<file path="src/rtl/split_sched_pkg.sv">
// Shared types and default parameter values for the split checker sequencer.
package split_sched_pkg;

    localparam int unsigned NumSplitsDef = 8;
    localparam int unsigned CandWDef     = 38;
    localparam int unsigned TryWDef      = 10;
    localparam int unsigned StepDef      = 1;

    typedef enum logic [2:0] {
        StIdle,
        StLoad,
        StEval,
        StCheck,
        StDone
    } state_t;

endpackage

</file>
<file path="src/rtl/split_first_fail.sv">
// Lowest-set-bit priority encoder; reports 0 when no bit is set.
module split_first_fail #(
    parameter int unsigned N = 8,
    parameter int unsigned W = $clog2(N)
) (
    input  logic [N-1:0] vec,
    output logic [W-1:0] idx
);

    // Scan downwards so the lowest set bit is the last one written.
    always_comb begin
        idx = '0;
        for (int i = int'(N) - 1; i >= 0; i--) begin
            if (vec[i]) idx = W'(i);
        end
    end

endmodule

</file>
<file path="src/rtl/split_eval_sched.sv">
// Steps a candidate across a bank of split checkers until all enabled splits
// pass or the try budget is exhausted.
module split_eval_sched
    import split_sched_pkg::*;
#(
    parameter int unsigned NUM_SPLITS = NumSplitsDef,
    parameter int unsigned CAND_W     = CandWDef,
    parameter int unsigned TRY_W      = TryWDef,
    parameter int unsigned STEP       = StepDef
) (
    input  logic                          clk,
    input  logic                          rst_n,
    input  logic                          start,
    input  logic                          abort,
    input  logic [CAND_W-1:0]             seed,
    input  logic [NUM_SPLITS-1:0]         mask,
    output logic [CAND_W-1:0]             cand,
    input  logic [NUM_SPLITS-1:0]         split_ok,
    output logic                          busy,
    output logic                          done,
    output logic                          found,
    output logic [CAND_W-1:0]             result,
    output logic [TRY_W-1:0]              tries,
    output logic [$clog2(NUM_SPLITS)-1:0] first_fail
);

    localparam int unsigned FfW = $clog2(NUM_SPLITS);

    state_t                state_q;
    logic [CAND_W-1:0]     seed_q;
    logic [NUM_SPLITS-1:0] mask_q;
    logic [NUM_SPLITS-1:0] ok_q;
    logic [TRY_W-1:0]      cnt_q;
    logic [FfW-1:0]        ff_idx;
    logic                  pass;
    logic                  last_try;

    assign pass     = &(ok_q | ~mask_q);
    assign last_try = &cnt_q;

    split_first_fail #(
        .N (NUM_SPLITS),
        .W (FfW)
    ) u_first_fail (
        .vec (~ok_q & mask_q),
        .idx (ff_idx)
    );

    // The search counter stays internal so an abort leaves the published
    // tries value from the last completed search untouched.
    always_ff @(posedge clk or negedge rst_n) begin
        if (!rst_n) begin
            state_q    <= StIdle;
            seed_q     <= '0;
            mask_q     <= '0;
            ok_q       <= '0;
            cnt_q      <= '0;
            cand       <= '0;
            busy       <= 1'b0;
            done       <= 1'b0;
            found      <= 1'b0;
            result     <= '0;
            tries      <= '0;
            first_fail <= '0;
        end else begin
            done <= 1'b0;
            if (abort && state_q != StIdle) begin
                state_q <= StIdle;
                busy    <= 1'b0;
            end else begin
                unique case (state_q)
                    StIdle: begin
                        if (start) begin
                            seed_q  <= seed;
                            mask_q  <= mask;
                            busy    <= 1'b1;
                            state_q <= StLoad;
                        end
                    end
                    StLoad: begin
                        cand    <= seed_q;
                        cnt_q   <= '0;
                        state_q <= StEval;
                    end
                    StEval: begin
                        ok_q    <= split_ok;
                        state_q <= StCheck;
                    end
                    StCheck: begin
                        if (pass || last_try) begin
                            found      <= pass;
                            result     <= cand;
                            tries      <= cnt_q;
                            first_fail <= ff_idx;
                            done       <= 1'b1;
                            busy       <= 1'b0;
                            state_q    <= StDone;
                        end else begin
                            cand    <= cand + CAND_W'(STEP);
                            cnt_q   <= cnt_q + TRY_W'(1);
                            state_q <= StEval;
                        end
                    end
                    StDone: begin
                        state_q <= StIdle;
                    end
                    default: begin
                        state_q <= StIdle;
                    end
                endcase
            end
        end
    end

endmodule

</file>
<file path="config.mk">
export PLATFORM = asap7
export DESIGN_NAME = split_eval_sched
export DESIGN_NICKNAME = d
export VERILOG_FILES = /design/src/rtl/split_sched_pkg.sv /design/src/rtl/split_first_fail.sv /design/src/rtl/split_eval_sched.sv
export SDC_FILE = /design/constraint.sdc
export NUM_CORES = 1
export LEC_CHECK = 0
export BUFFER_PORTS_ARGS = -buffer_cell BUFx2_ASAP7_75t_R
export CAP_MARGIN = 10
export CORE_MARGIN = 1.5
export CORE_UTILIZATION = 57
export CORNER = TC
export DETAILED_ROUTE_END_ITERATION = 10
export GPL_ROUTABILITY_DRIVEN = 0
export HOLD_SLACK_MARGIN = 6.0
export PLACE_DENSITY_LB_ADDON = 0.25
export SLEW_MARGIN = 20
export SYNTH_ARGS = -nofsm -noshare
export SYNTH_HDL_FRONTEND = slang
export SYNTH_SLANG_ARGS = --single-unit
</file>
<file path="constraint.sdc">
# times in ps, capacitances in fF
create_clock -name clk -period 470 [get_ports clk]
set_clock_uncertainty 20 [all_clocks]
set_input_delay 47 -clock clk [delete_from_list [all_inputs] [get_ports clk]]
set_output_delay 47 -clock clk [all_outputs]
set_load 3 [all_outputs]
</file>
* Word level (Yosys, flattened, before mapping) *
Cells that the tools add are included.

word-level totals
  word-level logic and storage cells = 61
  memory bits (writable) = 0
  register bits = 159
  bits in read-only memories = 0
  memories kept = 0
  bits in latches = 0
  output and inout bits = 92

cells by class
  equal/unequal tests = 6
  mux-type cells = 23
  bitwise gates (word level) = 5
  order comparisons = 0
  add/subtract/negate cells = 2
  $mul = 0
  divide/modulo/power cells = 0
  reductions and logical operators = 13
  shift-type cells = 0

operators by type and width
  cell                                                 number
  one-hot mux 38 bit (2 select lines)                  1
  adder 38 x 1 -> 38 bit, second input constant        1
  2-to-1 mux 38 bit                                    1
  2-to-1 mux 3 bit                                     11
  one-hot mux 10 bit (2 select lines)                  1
  NOT 8 bit                                            2
  one-hot mux 3 bit (4 select lines)                   1
  AND reduction 3 bit                                  4
  adder 10 x 1 -> 10 bit, second input constant        1
  2-to-1 mux 10 bit                                    1
  AND reduction 10 bit                                 1
  AND 8 bit                                            1
  OR 8 bit                                             1
  AND reduction 8 bit                                  1
  equality test 3 x 2 -> 1 bit, second input constant  2
  2-to-1 mux 1 bit                                     6
  inequality test 3 bit, second input constant         2
  nonzero test 3 bit                                   2
  equality test 3 x 1 -> 1 bit, second input constant  1
  zero test 3 bit                                      1
  inequality test 2 bit, second input constant         1
  one-hot mux 1 bit (2 select lines)                   1
  AND reduction 2 bit                                  1
  nonzero test 2 bit                                   1
  other kinds (3)                                      3

* Longest topological paths before layout *
Gate-level depths: netlist of the first run.

  depth after elaboration = 10
  gate-level depth with buffers = 9

* By module *
Synthesis of the first run repeated with hierarchy kept, for this count alone.

second synthesis, totals
  cells, all modules = 827
  area, all modules = 117.865 um^2

modules (own cells, without submodules)
  module            cells each  sequential area each (um^2)  times used  area an instance (um^2)
  split_eval_sched  811         60.274                       1           116.553
  split_first_fail  16          0.000                        1           1.312

* Worst setup path after synthesis of the first run *
No wires, ideal clock.

  path type = register to register
  start point = register cnt_q[0]
  end point = register first_fail[0]
  period minus slack after synthesis = 380.5 ps
  setup time = 18.8 ps
  data arrival time = 341.7 ps
  cell stages (with the launch flop) = 9
  buffers on the path = 1
  slack = 89.5 ps
  cells stage by stage = DFFASRHQNx1 > OR4x2 > OR4x2 > OR2x2 > AO221x2 > INVx3 > BUFx12f > OA211x2 > AO21x2

on the way
  cells in the longest elaborated chain, start to end = 3

RTL lines
  element                        line                     text
  start: declaration             split_eval_sched.sv:33   logic [TRY_W-1:0] cnt_q;
  start signal: assignment       split_eval_sched.sv:100  cnt_q <= cnt_q + TRY_W'(1);
  AND reduction 10 bit           split_eval_sched.sv:39   assign last_try = &cnt_q;
  logical OR 1 bit               split_eval_sched.sv:90   if (pass || last_try) begin
  AND reduction 3 bit (no line)  n/a
  end signal: assignment         split_eval_sched.sv:94   first_fail <= ff_idx;
  end: declaration               split_eval_sched.sv:24   output logic [$clog2(NUM_SPLITS)-1:0] first_fail

Every way passes these cells.
A chain may end at the register's enable or synchronous reset.

* Final worst setup path of the first run *
  start point = register cnt_q[1]
  end point = register result[17]

on the way
  cells in the longest elaborated chain, start to end = 3

RTL lines
  element                        line                    text
  AND reduction 10 bit           split_eval_sched.sv:39
  logical OR 1 bit               split_eval_sched.sv:90
  AND reduction 3 bit (no line)  n/a
  end signal: assignment         split_eval_sched.sv:92  result <= cand;
  end: declaration               split_eval_sched.sv:22  output logic [CAND_W-1:0] result,

Every way passes these cells.

==> results of run 1 <==
kinds of logic after synthesis:
kind of cell           count (synthesis)
and+or+nand+nor                      215
buffers and inverters                179
AOI/OAI and AO/OA                    271
other                                  1
DFF                                  159
stage by stage:
step	hold slack (ps)	util	instance area, um^2
final	13.8	0.748	154
after floorplan	5.84	-	126
after global routing	9.61	0.748	154
after global placement	39.7	0.662	137
after CTS	7.73	0.748	154
after detailed placement	43.0	0.662	137
layer usage:
layer,up-vias,global-route usage
M3,766,0.223
M7,-,0
M6,0,0
M4,93,0.0289
M1,3525,-
M2,5110,0.257
M5,0,0.0252
state kept, by name, indices dropped and copies added (netlist names):
| name | flops |
|---|---|
| busy | 1 |
| cand | 38 |
| cnt_q | 10 |
| done | 1 |
| first_fail | 3 |
| found | 1 |
| mask_q | 8 |
| ok_q | 8 |
| result | 38 |
| seed_q | 38 |
| state_q | 3 |
| tries | 10 |
worst max path at each step:
stage | end | cells past startpoint
after floorplan | first_fail[0] | 8
after CTS | result[17] | 7
after global placement | result[18] | 7
final | result[17] | 7
after global routing | result[17] | 7
after detailed placement | result[18] | 7
timing repair:
action / CTS / global route
setup endpoints to repair: 0 / 0
hold endpoints to repair: 125 / 8
hold buffers: 172 / 1
worst max-delay path: cells and delay by family, from the launching register on:
kind            cells  cell delay, ps
compound gates      2              92
flops               1              79
simple gates        3             152
buf+inv             2              44
layout make-up:
class | count | area [um^2]
clock buffers | 24 | 4.51
clock inverters | 7 | 0.583
fillers | 1050 | 52.0
inverters | 127 | 5.58
multi-input cells | 486 | 47.7
flip-flops and latches | 159 | 60.3
well taps | 106 | 3.09
tie cells | 159 | 6.95
repair buffers | 342 | 25.6
cells in the mapped netlist (all sizes together):
cell type  count  area, um^2
TIEHI          1      0.0437
BUF           52        5.54
DFFASRHQN    159        60.3
AND4           3       0.306
AOI21          8       0.933
OR2           11       0.962
NAND2         69        6.04
OR3           32        2.80
OR4           25        2.61
AO32           7       0.816
INV          127        5.58
AO221          1       0.160
AOI22          9        1.31
AND3           5       0.437
OAI21         24        2.80
OA211          3       0.350
NOR2          58        5.07
NOR3           1       0.160
AND2           3       0.262
AO21         105        9.21
OA21          86        8.78
AO22          23        3.05
OR5            8       0.933
OAI22          5       0.729
power breakdown:
group          switching, mW  total (mW)  internal (mW)
Clock                  0.154       0.356          0.202
Combinational          0.511       0.989          0.478
Sequential             0.155       0.795          0.641
Total                  0.819        2.14           1.32
==> impl_metrics.toml, run 1 <==
[pwr]
powerDensity_nw_per_um2 = 13900
p_total_mw = 2.14
p_leak_nw = 109
vdd_drop_max_uv = 4890

[critical_path]
critical-path-max-stage-delay_ps = 79
start_kind = "flop"
startpoint = "cnt_q[1]"
r2r-start = "cnt_q[1]"
crit_chain = "OR4x2 > OR4x2 > OR2x2 > AO221x2 > INVx3 > BUFx6f > OA21x2"
cp_max_fo = 65
rr_endpoint = "result[17]"
critical_path.slowest_cell = "DFFASRHQNx1"
critPathCaptureType = "flop"
cpMostUsedCell = "OR4x2"
r2r_cells = 7
worstPathArrival_ps = 508
cp.required_ps = 512
rrSetupSlack_ps = 4
crit_type = "reg2reg"

[timing]
fin_crit_ps = 466
setup_slack_ps = 4.27
fmax_mhz = 2150
setup_viol = 0
rsz0062_at_grt = "false"
worst_pin_slew_ps = 194
drv_slew = 0
period_share = 0.991
relSlewSlack = 0.394
tns_ps = 0
hold_violations = 0

[yosys]
syn-cell-area_um2 = 119
ys_seq_area_frac = 0.506
syn_inst = 825
avgSynthCellArea_um2 = 0.144
ys_warn_count = 1
synth_xor_area_frac = 0
synthSimpleGateAreaFrac = 0.164
synth_fa_ha_area_frac = 0
synth_comb_area_leader = "compound AO/OA/AOI/OAI gates"
synth_cell_types = 32
synth-seq-cells = 159
synth-compound-area-share = 0.236

[routing]
drt_iter0_markers = 267
drt-pass1-iter-count = 4
highest_layer = "M5"
m2_length_um = 943
via_per_inst = 6.73
wl_m4_um = 347
avgRoutedWirePerCell_um = 1.94
drt-total-wl_um = 2740
vias = 9494
wl_m3_um = 1380
drcViolationCount = 0
postRouteAntennaNets = 0

[placed_design]
dp_hpwl_um = 1830
placed_cells_incl_taps = 1206
portBuffers = 149
place_ws_ps = 39.6

[clock_network]
htree_levels = 4
cts_num_sinks = 159
clock_latency_ps = 84
cts_tree = "built"
cts_made_buffers = 17
root_buffer = "BUFx4"
cts.clk_slew.worst_paths_ps = 17
cts_max_path_buffers = 2
post_cts.repair.setup_buffers = 0

[finish]
area_growth_syn_to_layout_pct = 29.5
drive_gt1_frac = 0.373
final_common_cell = "BUFx2"
fin_cells = 1410
n_antenna_cell = 0
mostFrequentLayoutCells = "322 x BUFx2, 159 x DFFASRHQNx1, 159 x TIEHIx1"
fin_nets = 1350

[hold_path]
min_path_cells = 5
hold_path.class = "in2reg"
hold_path_end = "seed_q[4]"
hp-start = "seed[4]"

[grt]
overflow = 0
track_usage = 0.109
grt_pass1_vias = 8767
grt_max_degree = 71
grt_pass1_wl_um = 4340

[status]
status = "finished clean"

[floorplan]
die-height_um = 17.5
core_um2 = 206
ios = 150
dieArea_um2 = 305
rows = 53
die_width_um = 17.5
start_util = 0.578

[job]
drv_cap = 0
Note: power is estimated with default switching activity, not from simulation.
==> inputs of run 2 (changes only) <==
--- a/config.mk
+++ b/config.mk
@@ -8,7 +8,7 @@
 export BUFFER_PORTS_ARGS = -buffer_cell BUFx2_ASAP7_75t_R
 export CAP_MARGIN = 10
 export CORE_MARGIN = 1.5
-export CORE_UTILIZATION = 57
+export CORE_UTILIZATION = 56
 export CORNER = TC
 export DETAILED_ROUTE_END_ITERATION = 10
 export GPL_ROUTABILITY_DRIVEN = 0
==> impl_metrics.toml, run 2 (synthesized netlist as in run 1, its figures left out) <==
[status]
status = "finished clean"

[pwr]
p_comb_frac = 0.462
netSwitchingPower_uw = 817
switching_share = 0.382
p_leak_nw = 109
seqPwrFrac = 0.373
internal_power_mw = 1.32
powerDensity_nw_per_um2 = 13800
clkPwrFrac = 0.165
vdd_drop_max_uv = 3940

[routing]
drt-total-wl_um = 2750
highest_layer = "M5"
wl_m3_um = 1380
drt-pass1-iter-count = 4
postRouteAntennaNets = 0
drcViolationCount = 0
vias = 9453
m2_length_um = 922
drt_iter0_markers = 267
avgRoutedWirePerCell_um = 1.95
wl_m4_um = 360
via_per_inst = 6.71

[timing]
relSlewSlack = 0.505
worst_pin_slew_ps = 158
rsz0062_at_grt = "false"
period_share = 0.935
fmax_mhz = 2270
drv_slew = 0
setup_viol = 0
hold_violations = 0
fin_crit_ps = 440
tns_ps = 0

[critical_path]
r2r_cells = 7
r2r-start = "cnt_q[1]"
crit_type = "reg2reg"
cpMostUsedCell = "OR4x2"
crit_chain = "OR4x2 > OR4x2 > OR2x2 > AO221x2 > INVx3 > BUFx3 > OA21x2"
start_kind = "flop"
critical-path-max-stage-delay_ps = 77
cp.required_ps = 515
rrSetupSlack_ps = 30
critical_path.slowest_cell = "DFFASRHQNx1"
cp_max_fo = 20
rr_endpoint = "result[30]"
critPathCaptureType = "flop"
worstPathArrival_ps = 485

[clock_network]
cts_made_buffers = 17
cts_num_sinks = 159
clock_latency_ps = 87
cts_max_path_buffers = 2
post_cts.repair.setup_buffers = 0
root_buffer = "BUFx4"
cts.clk_slew.worst_paths_ps = 16
cts_tree = "built"
htree_levels = 4

[floorplan]
rows = 53
die_width_um = 17.6
core_um2 = 208
die-height_um = 17.6
ios = 150
start_util = 0.573
dieArea_um2 = 309

[grt]
grt_pass1_vias = 8801
track_usage = 0.109
grt_pass1_wl_um = 4340
grt_max_degree = 70
overflow = 0

[finish]
area_growth_syn_to_layout_pct = 29.7
num-fill-cells = 1012
mostFrequentLayoutCells = "320 x BUFx2, 159 x DFFASRHQNx1, 159 x TIEHIx1"
n_antenna_cell = 0
largestRegisters = "cand (38), result (38), seed_q (38)"
final_util = 0.743
drive_gt1_frac = 0.372
fin_nets = 1351
final_common_cell = "BUFx2"

[placed_design]
portBuffers = 149
dp_hpwl_um = 1840

[job]
drv_cap = 0

[hold_path]
hold_path.class = "in2async"
## run 2: cell count changes in the layout (fill, tap and decap cells not counted), sizes merged
cell  before  now
BUF      366  365
## run 2: final cells by class
class / instances / area (um^2) / area share
Clock inverter: 7 / 0.598 / 0.00387
Sequential cell: 159 / 60.3 / 0.390
Tap cell: 106 / 3.09 / 0.0200
Inverter: 127 / 5.58 / 0.0361
Tie cell: 159 / 6.95 / 0.0450
Multi-Input combinational cell: 486 / 47.7 / 0.309
Timing Repair Buffer: 343 / 25.9 / 0.168
Clock buffer: 22 / 4.39 / 0.0284
## run 2: timing repair
action / 4_1_cts / 5_1_grt
setup endpoints to repair: 0 / 0
hold buffers: 173 / 0
hold endpoints to repair: 127 / 0
## run 2: power groups by stage
stage	Sequential (mW)	Combinational [mW]	Clock (mW)
after detailed placement	0.802	0.884	0
final	0.797	0.987	0.352
after floorplan	0.769	0.719	0
after global placement	0.800	0.876	0
after CTS	0.794	0.983	0.353
after global routing	0.808	1.03	0.366
## run 2: how the worst max path moves through the flow
stage	startpoint	end	slack, ps	cells past startpoint
floorplan	cnt_q[0]	first_fail[0]	89	8
global placement	cnt_q[1]	result[32]	48	7
detailed placement	cnt_q[1]	result[30]	40	7
CTS	cnt_q[1]	result[30]	36	7
global route	cnt_q[1]	result[30]	22	7
finish	cnt_q[1]	result[30]	30	7
## run 2: stage by stage
step	hold slack (ps)	cells	total power, mW	cell area [um^2]	setup slack (ps)
finish	10.3	1409	2.14	155	30.4
global route	7.41	1409	2.21	155	22.1
CTS	10.5	1409	2.13	155	35.6
detailed placement	40.2	1207	1.69	137	40.5
global placement	39.8	1207	1.68	137	47.7
floorplan	5.84	983	1.49	126	89.5
## run 2: routing by layer
layer	GRT usage	vias to the layer above
M7	0	-
M6	0	0
M5	0.0268	0
M4	0.0381	101
M3	0.226	726
M2	0.242	5101
M1	-	3525
## run 2: critical path: cells and delay by family (launching register included)
kind	cells	cell delay, ps
compound gates	2	78
buf+inv	2	85
flops	1	77
simple gates	3	153
==> inputs of run 3 (changes only) <==
--- a/config.mk
+++ b/config.mk
@@ -5,6 +5,7 @@
 export SDC_FILE = /design/constraint.sdc
 export NUM_CORES = 1
 export LEC_CHECK = 0
+export ABC_AREA = 1
 export BUFFER_PORTS_ARGS = -buffer_cell BUFx2_ASAP7_75t_R
 export CAP_MARGIN = 10
 export CORE_MARGIN = 1.5
@@ -18,3 +19,4 @@
 export SYNTH_ARGS = -nofsm -noshare
 export SYNTH_HDL_FRONTEND = slang
 export SYNTH_SLANG_ARGS = --single-unit
+export TNS_END_PERCENT = 100
==> impl_metrics.toml, run 3 <==
[status]
status = "finished clean"

[critical_path]
worstPathArrival_ps = 438
r2r_cells = 10
rrSetupSlack_ps = 73
startpoint = "cnt_q[0]"
critPathCaptureType = "flop"
crit_path_end = "result[27]"
cp_max_fo = 46
rr_endpoint = "result[27]"
crit_type = "reg2reg"
cp.required_ps = 511
r2r-start = "cnt_q[0]"
start_kind = "flop"

[yosys]
ys_seq_area_frac = 0.443
synth_xor_area_frac = 0.0165
synthSimpleGateAreaFrac = 0.250
avgSynthCellArea_um2 = 0.137
syn_inst = 990
synth_fa_ha_area_frac = 0
synth_top_area_cell = "DFFASRHQNx1"
ys_top_cells_by_count = "159 x DFFASRHQNx1, 153 x INVx1, 142 x NAND2x1"
synthArstFlopShare = 1.00
synth_cell_types = 29
syn-cell-area_um2 = 136
synth_comb_area_leader = "simple AND/OR/NAND/NOR gates"
synth_top_area_share = 0.443
ys_warn_count = 1
synth.area.top_cells = "DFFASRHQNx1 44%, NAND2x1 9.1%, OAI21x1 8.7%"
synth-compound-area-share = 0.197
ys.flop_type = "DFFASRHQNx1"
synth_most_common_cell = "DFFASRHQNx1"
synth-seq-cells = 159

[pwr]
powerDensity_nw_per_um2 = 13000
vdd_drop_max_uv = 4680
p_leak_nw = 115

[finish]
area_growth_syn_to_layout_pct = 24.6
num-fill-cells = 1282
final_common_cell = "BUFx2"
area.sequential_um2 = 60.3
n_antenna_cell = 0
largestRegisters = "cand (38), result (38), seed_q (38)"
multiInputGateArea_um2 = 63.0
fin_nets = 1486
mostFrequentLayoutCells = "306 x BUFx2, 159 x DFFASRHQNx1, 159 x TIEHIx1"
drive_gt1_frac = 0.299

[job]
drv_cap = 0

[placed_design]
place_ws_ps = 84.1
dp_hpwl_um = 2120
portBuffers = 149

[routing]
via_per_inst = 6.39
postRouteAntennaNets = 0
drt_iter0_markers = 312
drt-pass1-iter-count = 4
vias = 9933
drcViolationCount = 0
avgRoutedWirePerCell_um = 1.91
drt-total-wl_um = 2970

[timing]
worst_pin_slew_ps = 183
period_share = 0.845
setup_slack_ps = 73.0
tns_ps = 0
fin_crit_ps = 397
fmax_mhz = 2520
rsz0062_at_grt = "false"
drv_slew = 0
setup_viol = 0
hold_violations = 0
relSlewSlack = 0.429

[clock_network]
cts_tree = "built"
cts.clk_slew.worst_paths_ps = 21
clock_latency_ps = 87
cts_max_path_buffers = 2
cts_made_buffers = 17
cts_hold_buf = 141
post_cts.repair.setup_buffers = 0
cts_num_sinks = 159
root_buffer = "BUFx4"
htree_levels = 4

[floorplan]
die_width_um = 18.6
start_util = 0.568
ios = 150
dieArea_um2 = 345
rows = 57
die-height_um = 18.6
core_um2 = 239

[hold_path]
hold_path.class = "in2reg"
hp-start = "mask[5]"

[grt]
overflow = 0
track_usage = 0.103
grt_pass1_wl_um = 4640
grt_pass1_vias = 9033
grt_max_degree = 71
## run 3: cell count changes after synthesis, sizes merged, moves of 26 or more
cell,before,now
AND3,5,41
OA21,86,23
OR3,32,3
NAND2,69,156
OAI21,24,101
INV,127,155
NOR2,58,104
AO21,105,79
## run 3: cells by family after synthesis
group                     after synthesis
and+or+nand+nor                       354
AOI/OAI and AO/OA                     249
buffers and inverters                 213
DFF                                   159
xor gates and xnor gates               14
other                                   1
## run 3: how the worst min path moves through the flow
stage          cells after the start  slack [ps]    endpoint
2_1_floorplan                      0           6        busy
3_3_place_gp                       1          37       found
3_5_place_dp                       1          37        busy
4_1_cts                            5           6   mask_q[1]
5_1_grt                            5           6  seed_q[26]
6_report                           5           9   mask_q[5]
## run 3: layout make-up
cell class,count,share of cell area
Clock buffer,22,0.0240
Clock inverter,10,0.00568
Inverter,155,0.0402
Multi-Input combinational cell,617,0.372
Sequential cell,159,0.356
Tap cell,114,0.0196
Tie cell,159,0.0411
Timing Repair Buffer,319,0.142
## run 3: per-layer routing
metal | GRT usage | vias up | wire [um] | part of all wire
M1 | - | 3823 | - | -
M2 | 0.262 | 5370 | 1170 | 0.39
M3 | 0.193 | 637 | 1370 | 0.46
M5 | 0.0245 | 0 | 86 | 0.029
M6 | 0 | 0 | 0 | 0
M7 | 0 | - | 0 | 0
M4 | 0.0306 | 103 | 335 | 0.11
## run 3: worst max-delay path: stages (launching register included)
cell and delay, ps:
DFFASRHQNx1 85, NOR2x2 34, NAND2x2 24, NOR2x2 20, AND2x2 25, OAI21x1 22
INVx2 14, NAND2x2 17, BUFx10 33, NAND2x1 24, OAI21x1 12
## run 3: per-stage QoR
step / hold slack [ps] / std cells / power, mW / utilization / cell area (um^2)
2_1_floorplan: 5.84 / 1148 / 1.60 / - / 143
3_3_place_gp: 36.8 / 1366 / 1.78 / 0.638 / 153
3_5_place_dp: 37.3 / 1366 / 1.79 / 0.638 / 153
4_1_cts: 6.31 / 1539 / 2.19 / 0.703 / 168
5_1_grt: 6.06 / 1555 / 2.28 / 0.708 / 169
6_report: 8.99 / 1555 / 2.19 / 0.708 / 169
## run 3: power by group
part	internal [mW]	leakage (nW)	switching, mW	total, mW
clock network	0.188	7.13	0.165	0.353
logic	0.450	81.8	0.625	1.08
registers	0.604	26.2	0.162	0.766
